==> src/rtl/instr_fetch_queue.sv <==
// Instruction fetch queue: issues sequential fetches to a synchronous ROM,
// buffers the returned words with their addresses, and hands them to decode
// through a valid/ready head. A redirect flushes everything and restarts
// the fetch stream at the new target.
module instr_fetch_queue #(
    parameter int unsigned       ADDR_W   = 16,
    parameter int unsigned       INSTR_W  = 24,
    parameter int unsigned       DEPTH    = 4,
    parameter logic [ADDR_W-1:0] RESET_PC = '0
) (
    input  logic                       clk,
    input  logic                       rst,
    output logic [ADDR_W-1:0]          imem_addr,
    output logic                       imem_rden,
    input  logic [INSTR_W-1:0]         imem_q,
    input  logic                       redirect_valid,
    input  logic [ADDR_W-1:0]          redirect_pc,
    output logic                       out_valid,
    input  logic                       out_ready,
    output logic [INSTR_W-1:0]         out_instr,
    output logic [ADDR_W-1:0]          out_pc,
    output logic [$clog2(DEPTH+1)-1:0] count
);

    localparam int unsigned CW = $clog2(DEPTH + 1);
    localparam int unsigned PW = $clog2(DEPTH);
    localparam logic [CW:0] DEPTH_L = DEPTH[CW:0];

    logic [INSTR_W-1:0] instr_mem_q [DEPTH];
    logic [ADDR_W-1:0]  pc_mem_q    [DEPTH];

    logic [ADDR_W-1:0] fetch_pc_q,    fetch_pc_d;
    logic              inflight_q,    inflight_d;
    logic [ADDR_W-1:0] inflight_pc_q, inflight_pc_d;
    logic [PW-1:0]     rd_ptr_q,      rd_ptr_d;
    logic [PW-1:0]     wr_ptr_q,      wr_ptr_d;
    logic [CW-1:0]     count_q,       count_d;

    logic              issue;
    logic              push;
    logic              pop;
    logic [ADDR_W-1:0] issue_addr;
    logic [CW:0]       occupancy;

    assign occupancy  = {1'b0, count_q} + {{CW{1'b0}}, inflight_q};
    assign issue_addr = redirect_valid ? redirect_pc : fetch_pc_q;

    // Issue, handshake and output gating; reset and redirect override everything.
    always_comb begin
        issue = 1'b0;
        if (!rst) begin
            issue = redirect_valid || (occupancy < DEPTH_L);
        end
        // A response landing in a redirect cycle belongs to the old stream.
        push      = !rst && !redirect_valid && inflight_q;
        out_valid = !rst && !redirect_valid && (count_q != '0);
        pop       = out_valid && out_ready;
        imem_rden = issue;
        imem_addr = rst ? '0 : issue_addr;
        out_instr = rst ? '0 : instr_mem_q[rd_ptr_q];
        out_pc    = rst ? '0 : pc_mem_q[rd_ptr_q];
        count     = rst ? '0 : count_q;
    end

    // Next-state for fetch PC, in-flight tracking, pointers and occupancy.
    always_comb begin
        fetch_pc_d    = fetch_pc_q;
        inflight_d    = issue;
        inflight_pc_d = inflight_pc_q;
        rd_ptr_d      = rd_ptr_q;
        wr_ptr_d      = wr_ptr_q;
        count_d       = count_q;
        if (issue) begin
            fetch_pc_d    = issue_addr + ADDR_W'(1);
            inflight_pc_d = issue_addr;
        end
        if (redirect_valid) begin
            rd_ptr_d = '0;
            wr_ptr_d = '0;
            count_d  = '0;
        end else begin
            if (push) begin
                wr_ptr_d = wr_ptr_q + PW'(1);
            end
            if (pop) begin
                rd_ptr_d = rd_ptr_q + PW'(1);
            end
            if (push && !pop) begin
                count_d = count_q + CW'(1);
            end else if (pop && !push) begin
                count_d = count_q - CW'(1);
            end
        end
    end

    // Control state registers with synchronous reset.
    always_ff @(posedge clk) begin
        if (rst) begin
            fetch_pc_q    <= RESET_PC;
            inflight_q    <= 1'b0;
            inflight_pc_q <= '0;
            rd_ptr_q      <= '0;
            wr_ptr_q      <= '0;
            count_q       <= '0;
        end else begin
            fetch_pc_q    <= fetch_pc_d;
            inflight_q    <= inflight_d;
            inflight_pc_q <= inflight_pc_d;
            rd_ptr_q      <= rd_ptr_d;
            wr_ptr_q      <= wr_ptr_d;
            count_q       <= count_d;
        end
    end

    // Entry storage: write the returning ROM word and its address at the tail.
    always_ff @(posedge clk) begin
        if (push) begin
            instr_mem_q[wr_ptr_q] <= imem_q;
            pc_mem_q[wr_ptr_q]    <= inflight_pc_q;
        end
    end

endmodule

==> config.mk <==
export PLATFORM = asap7
export DESIGN_NAME = instr_fetch_queue
export DESIGN_NICKNAME = d
export VERILOG_FILES = /design/src/rtl/instr_fetch_queue.sv
export SDC_FILE = /design/constraint.sdc
export NUM_CORES = 1
export LEC_CHECK = 0
export BUFFER_PORTS_ARGS = -buffer_cell BUFx4_ASAP7_75t_R
export CAP_MARGIN = 20
export CORE_MARGIN = 3
export CORE_UTILIZATION = 61
export CORNER = BC
export CTS_BUF_LIST = BUFx4_ASAP7_75t_R BUFx8_ASAP7_75t_R BUFx16f_ASAP7_75t_R
export CTS_CLUSTER_SIZE = 16
export DETAILED_ROUTE_END_ITERATION = 6
export PLACE_DENSITY_LB_ADDON = 0.15
export RECOVER_POWER = 100
export SLEW_MARGIN = 20
export SYNTH_ARGS = -nofsm -noshare
export SYNTH_HDL_FRONTEND = slang
export SYNTH_SLANG_ARGS = --single-unit
==> constraint.sdc <==
# times in ps, capacitances in fF
create_clock -name clk -period 770 [get_ports clk]
set_clock_uncertainty 20 [all_clocks]
set_input_delay 38.5 -clock clk [delete_from_list [all_inputs] [get_ports clk]]
set_output_delay 38.5 -clock clk [all_outputs]
set_load 10 [all_outputs]
==> results of run 1 <==
[cell usage in the layout, fill, tap and decap left out, types with 19 or more instances in the layout]
master	n
AND2x2	54
AND3x1	49
AO21x1	101
AOI21x1	41
BUFx2	187
BUFx4	51
BUFx8	31
DFFHQNx1	201
INVx1	98
NAND2x1	137
NOR2x1	72
OA211x2	81
OA21x2	93
OAI22x1	19
[power by group through the flow]
stage          logic (mW)  clock network (mW)  registers [mW]
2_1_floorplan       0.181                   0           0.492
6_report            0.227               0.354           0.487
5_1_grt             0.236               0.368           0.489
3_3_place_gp        0.217                   0           0.498
3_5_place_dp        0.217                   0           0.499
4_1_cts             0.235               0.355           0.487
[metal layers]
metal  share of wire  GRT usage
M6                 0          0
M5             0.034     0.0179
M7                 0          0
M3              0.46      0.142
M4              0.12     0.0292
M2              0.39      0.167
[cell families (layout without fill, tap and decap cells)]
kind of cell / Yosys count / count (layout)
and+or+nand+nor: 338 / 338
buffers and inverters: 194 / 370
AOI/OAI and AO/OA: 347 / 347
adders and majority gates: 1 / 1
DFF: 202 / 202
xor gates and xnor gates: 13 / 13
[critical path, cell delays in order (launching register included)]
cell,delay (ps)
DFFHQNx1,111
INVx1,121
OA211x2,72
OA21x2,18
BUFx2,25
[layout make-up]
type	instances	area, um^2
clock buffer	39	6.46
clock inverter	1	0.0583
tap	110	3.21
inverter	98	4.29
sequential	202	58.9
timing repair buffer	232	18.3
fill	1216	64.1
multi-input combinational	699	69.2
[flip-flops by register name (all words and copies together) (netlist names), named ones only]
name / count
wr_ptr_q: 2
instr_mem_q: 96
inflight_q: 1
pc_mem_q: 64
count_q: 3
inflight_pc_q: 16
fetch_pc_q: 16
rd_ptr_q: 2
[worst paths after layout]
path,from,to,slack (ps),depth (start not counted)
setup / recovery,flop,out_pc[3],282,4
hold / removal,redirect_pc[2],inflight_pc_q[2],3,5
setup reg to reg,wr_ptr_q[1],instr_mem_q[2][22],351,5
hold reg to reg,fetch_pc_q[4],fetch_pc_q[4],16,1
[per-stage QoR]
step,cells,hold slack (ps)
2_1_floorplan,1095,13.7
3_3_place_gp,1216,14.8
3_5_place_dp,1216,15.2
4_1_cts,1381,0.386
5_1_grt,1381,0.0491
6_report,1381,2.66
==> flow_summary_export.csv, run 1 <==
group,metric,value,unit
clocking,cts_root_buf,"BUFx4",
finish,layout-drive-gt1-share,0.408,
power,intPower,0.784,mW
hold_path,hold_path.class,"input port to flop",
logic_synthesis,synth_simple_gate_area_frac,0.215,
detailed_routing,m3_length,1310,um
sta,relSlewSlack,-0.401,
logic_synthesis,yosys_register_bits,202,
power,p_seq_frac,0.456,
clocking,cts_sinks,202,
grt,grt_pass1_vias,8916,
worst_setup_path,path_class,"flop to primary output",
placed_design,dpl_cell_area,147,um^2
logic_synthesis,synth_xor_area_frac,0.0153,
clocking,clock_path_buffers,3,
logic_synthesis,yosys_warnings,1,
floorplanning,die_w,21.1,um
detailed_routing,route.m4.wl,331,um
power,p_per_area,6660,nW/um^2
sta,grt_setup_unrepaired,"no",
sta,final-hold-violation-count,0,
flow_run,maxCapViolations,1,
detailed_routing,wl_per_cell,2.07,um
clocking,cts_buffers,24,
floorplanning,rows,55,
logic_synthesis,avgSynthCellArea,0.128,um^2
detailed_routing,drt_iter0_markers,205,
logic_synthesis,synth.area.top_cells,"DFFHQNx1 42%, NAND2x1 8.6%, OA21x2 6.8%",
grt,grt_overflow,0,
sta,worst_pin_slew,448,ps
detailed_routing,final_antenna_net_count,0,
detailed_routing,via_per_inst,7.10,
floorplanning,core_area,225,um^2
logic_synthesis,syn_inst,1095,
power,combPwrFrac,0.213,
power,p_switching,0.284,mW
sta,period_share,0.633,
worst_setup_path,cp-end-kind,"primary output",
outcome,status,"complete, but fails checks",
power,leakage,106,nW
logic_synthesis,synth_top_area_frac,0.421,
power,clkPwrFrac,0.332,
finish,final_util,0.714,
outcome,violations,"capacitance limit, slew limit",
worst_setup_path,worstPathArrival,429,ps
clocking,path_clk_slew,12,ps
detailed_routing,routed_wl,2850,um
logic_synthesis,yosys-top-cells-count,"202 x DFFHQNx1, 137 x NAND2x1, 101 x AO21x1",
grt,grt_usage,0.0733,
finish,area_delta_synth_final,14.6,%
detailed_routing,wirelength_m2,1110,um
worst_setup_path,worstPathMaxFanout,41,
floorplanning,initial_core_util,0.623,
placed_design,io_buffers,104,
logic_synthesis,synth.most_common_cell,"DFFHQNx1",
logic_synthesis,synth_compound_gate_area_share,0.263,
sta,finalSetupViolCount,0,
logic_synthesis,ys_seq_area_frac,0.421,
power,p_total,1.07,mW
clocking,cts_max_level,1,
logic_synthesis,yosys.area.top_type,"DFFHQNx1",
logic_synthesis,synth_cell_types,33,
logic_synthesis,async_reset_ff_frac,0,
clocking,postCtsHoldBufs,125,
finish,diodes,0,
grt,grt_first_pass_wirelength,4440,um
placed_design,dp_hpwl,1810,um
logic_synthesis,synth_nets,1140,
placed_design,pre_cts_slack,352,ps
clocking,insertion_delay,70,ps
floorplanning,die_h,21.1,um
sta,fin_ws,282,ps
detailed_routing,drc_errors,0,
detailed_routing,via_count,9801,
floorplanning,die_area,447,um^2
logic_synthesis,synth_comb_area_leader,"compound AO/OA/AOI/OAI gates",
sta,fin_setup_tns,0,ps
logic_synthesis,syn-cell-area,140,um^2
clocking,cts_setup_buffers,0,
sta,min_period,488,ps
power,vdd_drop_max,2.35,mV
finish,fin_area,160,um^2
detailed_routing,drt-pass1-iter-count,4,
power,swShare,0.266,
sta,drv_slew,65,
logic_synthesis,ys.flop_type,"DFFHQNx1",
placed_design,gp_congestion,0.538,
worst_setup_path,cp-start-kind,"flop",
worst_setup_path,worst_ep_required_time,712,ps
logic_synthesis,synthAdderAreaFrac,0.00146,
clocking,cts_tree,"built",
grt,grt_max_degree,116,
sta,fmax,2050,MHz
finish,nets,1302,
floorplanning,pin_count,105,
clocking,ctsResizeCount,0,
Power figures use the tool's default switching activity.
==> inputs of run 2 (changes only) <==
--- a/config.mk
+++ b/config.mk
@@ -8,7 +8,7 @@
 export BUFFER_PORTS_ARGS = -buffer_cell BUFx4_ASAP7_75t_R
 export CAP_MARGIN = 20
 export CORE_MARGIN = 3
-export CORE_UTILIZATION = 61
+export CORE_UTILIZATION = 60
 export CORNER = BC
 export CTS_BUF_LIST = BUFx4_ASAP7_75t_R BUFx8_ASAP7_75t_R BUFx16f_ASAP7_75t_R
 export CTS_CLUSTER_SIZE = 16
==> constraint.sdc (replaced) <==
# times in ps, capacitances in fF
create_clock -name clk -period 480 [get_ports clk]
set_clock_uncertainty 20 [all_clocks]
set_input_delay 24 -clock clk [delete_from_list [all_inputs] [get_ports clk]]
set_output_delay 24 -clock clk [all_outputs]
set_load 10 [all_outputs]
==> run 2 against run 1 <==
  * Wire length up 5.9%
  * The run still ends with capacitance limit, slew limit unresolved
  * First-iteration DRC count increased by 9.3%
  * Power up 58%
  * Combinational power up 65%
  * Core utilization rose by 1.3 points
  * Die area rose by 1.2%
==> flow_summary_export.csv, run 2 (synthesized netlist as in run 1, its figures left out) <==
group,metric,value,unit
worst_setup_path,cp-end-kind,"primary output",
placed_design,dp_hpwl,1870,um
sta,min_period,425,ps
clocking,clock_path_buffers,3,
worst_setup_path,worst_ep_required_time,436,ps
finish,layout_common_cells,"247 x BUFx2, 201 x DFFHQNx1, 137 x NAND2x1",
finish,ff_latch_area,58.9,um^2
detailed_routing,routed_wl,3020,um
worst_setup_path,worstPathMaxFanout,41,
sta,fmax,2350,MHz
placed_design,gp_congestion,0.558,
grt,grt_max_degree,57,
floorplanning,core_area,226,um^2
finish,stdcell_count,1446,
power,clkPwrFrac,0.314,
floorplanning,initial_core_util,0.619,
finish,final_common_cell,"BUFx2",
worst_setup_path,cp-start-kind,"flop",
sta,fin_setup_tns,0,ps
clocking,cts_root_buf,"BUFx4",
sta,worst_pin_slew,407,ps
power,leakage,109,nW
floorplanning,die_h,21.3,um
power,p_switching,0.461,mW
floorplanning,rows,55,
detailed_routing,drc_errors,0,
power,combPwrFrac,0.223,
flow_run,maxCapViolations,1,
outcome,status,"complete, but fails checks",
worst_setup_path,worstPathArrival,381,ps
finish,largest_register_ffs,96,
floorplanning,die_area,453,um^2
detailed_routing,drt-pass1-iter-count,4,
detailed_routing,via_per_inst,7.01,
clocking,cts_buffers,24,
finish,multi_input_area,69.3,um^2
power,intPower,1.22,mW
outcome,violations,"capacitance limit, slew limit",
detailed_routing,drt_iter0_markers,224,
detailed_routing,wl_per_cell,2.09,um
floorplanning,die_w,21.3,um
finish,nFillCells,1177,
finish,max_flop_register,"instr_mem_q",
finish,layout-drive-gt1-share,0.438,
hold_path,hold_path.class,"input port to flop",
grt,grt_pass1_vias,9525,
sta,holdWs,1.79,ps
clocking,cts_tree,"built",
sta,grt_setup_unrepaired,"no",
placed_design,placed_cells_incl_taps,1224,
clocking,cts_setup_buffers,0,
detailed_routing,via_count,10100,
sta,drv_slew,57,
placed_design,pre_cts_slack,162,ps
floorplanning,pin_count,105,
clocking,cts_max_level,1,
sta,fin_ws,54.7,ps
finish,top_regs,"instr_mem_q (96), pc_mem_q (64)",
grt,grt_usage,0.0782,
sta,final-hold-violation-count,0,
power,p_seq_frac,0.464,
finish,nets,1366,
clocking,cts_sinks,202,
finish,final_util,0.728,
grt,grt_overflow,0,
clocking,path_clk_slew,13,ps
placed_design,io_buffers,104,
power,vdd_drop_max,3.40,mV
detailed_routing,final_antenna_net_count,0,
finish,diodes,0,
power,p_per_area,10200,nW/um^2
sta,relSlewSlack,-0.273,
sta,period_share,0.886,
power,swShare,0.274,
grt,grt_first_pass_wirelength,4780,um
finish,area_delta_synth_final,17.6,%
worst_setup_path,path_class,"flop to primary output",
sta,finalSetupViolCount,0,
clocking,insertion_delay,70,ps
run 2: changes by cell type in the layout (fill, tap and decap cells not counted), sizes merged:
cell,before,now
INV,99,101
BUF,271,334
run 2: path summary, 6_finish.rpt:
check                           slack [ps]                 end            from  depth (start not counted)
worst max-delay path                    55          out_pc[14]            flop                          5
worst min-delay path                     2                flop       out_ready                          6
worst max register to register          87  instr_mem_q[0][21]     wr_ptr_q[1]                          4
worst min register to register          15      fetch_pc_q[12]  fetch_pc_q[12]                          1
run 2: layout make-up:
type	instances	share of cell area
multi-input combinational	699	0.421
sequential	202	0.358
clock inverter	3	0.00142
tap	110	0.0195
inverter	98	0.0260
clock buffer	38	0.0346
timing repair buffer	296	0.139
run 2: worst max-delay path: stages, from the launching register on:
cell and delay (ps):
DFFHQNx1 35, BUFx2 49, INVx1 92, OA211x2 70, OA21x2 18, BUFx2 25
run 2: power groups by stage:
stage	clock [mW]	sequential (mW)	combinational (mW)
floorplan	0	0.789	0.291
global placement	0	0.799	0.345
detailed placement	0	0.800	0.347
CTS	0.529	0.781	0.387
global route	0.548	0.784	0.391
finish	0.528	0.781	0.375
run 2: through the flow:
stage	total power [mW]	area, um^2
after floorplan	1.08	140
after global placement	1.14	147
after detailed placement	1.15	147
after CTS	1.70	167
after global routing	1.72	165
final	1.68	165
run 2: metal layers:
metal | global-route usage | up-vias | routed length, um
M4 | 0.0290 | 98 | 341
M5 | 0.0189 | 0 | 107
M7 | 0 | - | 0
M6 | 0 | 0 | 0
M3 | 0.157 | 529 | 1430
M1 | - | 4079 | -
M2 | 0.174 | 5427 | 1140
run 2: timing repair:
action / 4_1_cts / 5_1_grt
endpoints found under the setup margin: 0 / 0
endpoints found under the hold margin: 134 / 0
gates resized for setup: 0 / 0
hold buffers: 181 / 0
==> inputs of run 3 (changes only) <==
==> constraint.sdc (replaced) <==
# times in ps, capacitances in fF
create_clock -name clk -period 480 [get_ports clk]
set_clock_uncertainty 20 [all_clocks]
set_input_delay 96 -clock clk [delete_from_list [all_inputs] [get_ports clk]]
set_output_delay 96 -clock clk [all_outputs]
set_load 10 [all_outputs]
==> run 3 against run 2 <==
  * The flow now finishes without violations
  * Sequential power barely moved
  * Global-route usage fell by 0.68 points
  * Combinational power fell by 11%
  * Register-to-register slack improved by 72 ps
  * Flip-flop and latch count did not move
  * Critical path depth did not move
  * Non-clock buffer count fell by 178
  * Largest cell class unchanged
  * Final cell count fell by 12%
==> flow_summary_export.csv, run 3 (synthesized netlist as in run 1, its figures left out) <==
group,metric,value,unit
finish,largest_register_ffs,96,
sta,relSlewSlack,0.352,
worst_setup_path,worst_ep_required_time,364,ps
placed_design,io_buffers,104,
finish,top_regs,"instr_mem_q (96), pc_mem_q (64)",
placed_design,dp_hpwl,1880,um
detailed_routing,drc_errors,0,
detailed_routing,drt-pass1-iter-count,6,
sta,min_period,440,ps
clocking,clock_path_buffers,3,
finish,layout-drive-gt1-share,0.351,
detailed_routing,routed_wl,2780,um
grt,grt_overflow,0,
detailed_routing,wl_per_cell,2.19,um
grt,grt_max_degree,89,
detailed_routing,drt_iter0_markers,197,
outcome,status,"finished, final reports clean",
sta,fmax,2270,MHz
detailed_routing,via_count,9354,
finish,final_common_cell,"DFFHQNx1",
floorplanning,die_area,453,um^2
sta,final-hold-violation-count,0,
detailed_routing,via_per_inst,7.36,
detailed_routing,final_antenna_net_count,0,
sta,worst_pin_slew,207,ps
floorplanning,pin_count,105,
power,p_per_area,11100,nW/um^2
worst_setup_path,cp-start-kind,"flop",
finish,area_delta_synth_final,8.75,%
worst_setup_path,reg2reg_slack,159,ps
worst_setup_path,r2r-end,"instr_mem_q[2][16]",
hold_path,hold_path.class,"flop to flop",
flow_run,maxCapViolations,0,
finish,diodes,0,
clocking,cts_buffers,24,
finish,layout_common_cells,"201 x DFFHQNx1, 137 x NAND2x1, 101 x AO21x1",
power,p_total,1.69,mW
power,p_seq_frac,0.461,
sta,grt_setup_unrepaired,"no",
worst_setup_path,worstPathMaxFanout,41,
power,vdd_drop_max,3.37,mV
hold_path,hold_depth,1,
floorplanning,die_h,21.3,um
hold_path,hp-start,"fetch_pc_q[5]",
finish,nFillCells,1244,
worst_setup_path,path_class,"flop to primary output",
grt,grt_usage,0.0715,
clocking,cts_root_buf,"BUFx4",
finish,max_flop_register,"instr_mem_q",
clocking,cts_setup_buffers,0,
power,clkPwrFrac,0.343,
worst_setup_path,worstPathArrival,324,ps
sta,period_share,0.916,
worst_setup_path,cp-end-kind,"primary output",
sta,drv_slew,0,
grt,grt_first_pass_wirelength,4320,um
clocking,cts_sinks,202,
floorplanning,die_w,21.3,um
grt,grt_pass1_vias,8362,
power,leakage,101,nW
clocking,path_clk_slew,12,ps
power,p_switching,0.449,mW
worst_setup_path,reg2reg_from,"wr_ptr_q[1]",
finish,nets,1188,
clocking,cts_max_level,1,
sta,fin_setup_tns,0,ps
clocking,cts_tree,"built",
power,combPwrFrac,0.197,
power,intPower,1.24,mW
sta,finalSetupViolCount,0,
power,swShare,0.265,
worst_setup_path,reg2reg_depth,5,
placed_design,gp_congestion,0.549,
floorplanning,core_area,226,um^2
sta,holdWs,15.3,ps
hold_path,whs_endpoint,"fetch_pc_q[5]",
floorplanning,rows,55,
clocking,insertion_delay,71,ps
floorplanning,initial_core_util,0.619,
run 3: timing repair:
item	in CTS	in global routing
setup endpoints to repair	0	2
hold buffers	0	0
gates resized for setup	0	1
run 3: routing by layer:
metal,vias up,global-route usage,wire length [um],share of wire
M1,3726,-,-,-
M7,-,0,0,0
M4,112,0.0300,330,0.12
M5,0,0.0226,116,0.042
M6,0,0,0,0
M3,510,0.133,1260,0.45
M2,5006,0.164,1080,0.39
run 3: power by group through the flow:
stage | Clock [mW] | Sequential [mW] | Combinational, mW
3_3_place_gp | 0 | 0.799 | 0.346
4_1_cts | 0.583 | 0.781 | 0.349
2_1_floorplan | 0 | 0.789 | 0.291
3_5_place_dp | 0 | 0.800 | 0.348
5_1_grt | 0.606 | 0.784 | 0.346
6_report | 0.580 | 0.781 | 0.333
run 3: how the worst max path moves through the flow:
stage          slack, ps      startpoint      endpoint  cells past startpoint
3_3_place_gp          92            flop    out_pc[14]                      5
5_1_grt               25            flop    out_pc[11]                      5
2_1_floorplan        152  redirect_valid  imem_addr[0]                      5
3_5_place_dp          91            flop    out_pc[11]                      5
4_1_cts               15            flop    out_pc[11]                      5
6_report              40            flop     out_pc[6]                      5
run 3: stage by stage:
step,util,std cells,worst slack [ps],cell area [um^2]
floorplan,-,1095,152,140
finish,0.673,1271,40.2,152
detailed placement,0.653,1227,90.9,148
CTS,0.683,1271,15.3,154
global placement,0.653,1227,91.7,148
global route,0.673,1271,25.4,152
run 3: final cells by class:
| type | instances | area, um^2 | area share |
|---|---|---|---|
| multi-input combinational | 699 | 69.1 | 0.454 |
| inverter | 98 | 4.30 | 0.0283 |
| clock buffer | 44 | 6.75 | 0.0443 |
| sequential | 202 | 58.9 | 0.387 |
| tap | 110 | 3.21 | 0.0211 |
| timing repair buffer | 118 | 9.97 | 0.0655 |
run 3: critical path, stage by stage (launching register included):
cell and delay, ps:
DFFHQNx1 35, BUFx2 48, INVx2 59, OA211x2 53, OA21x2 18, BUFx2 25
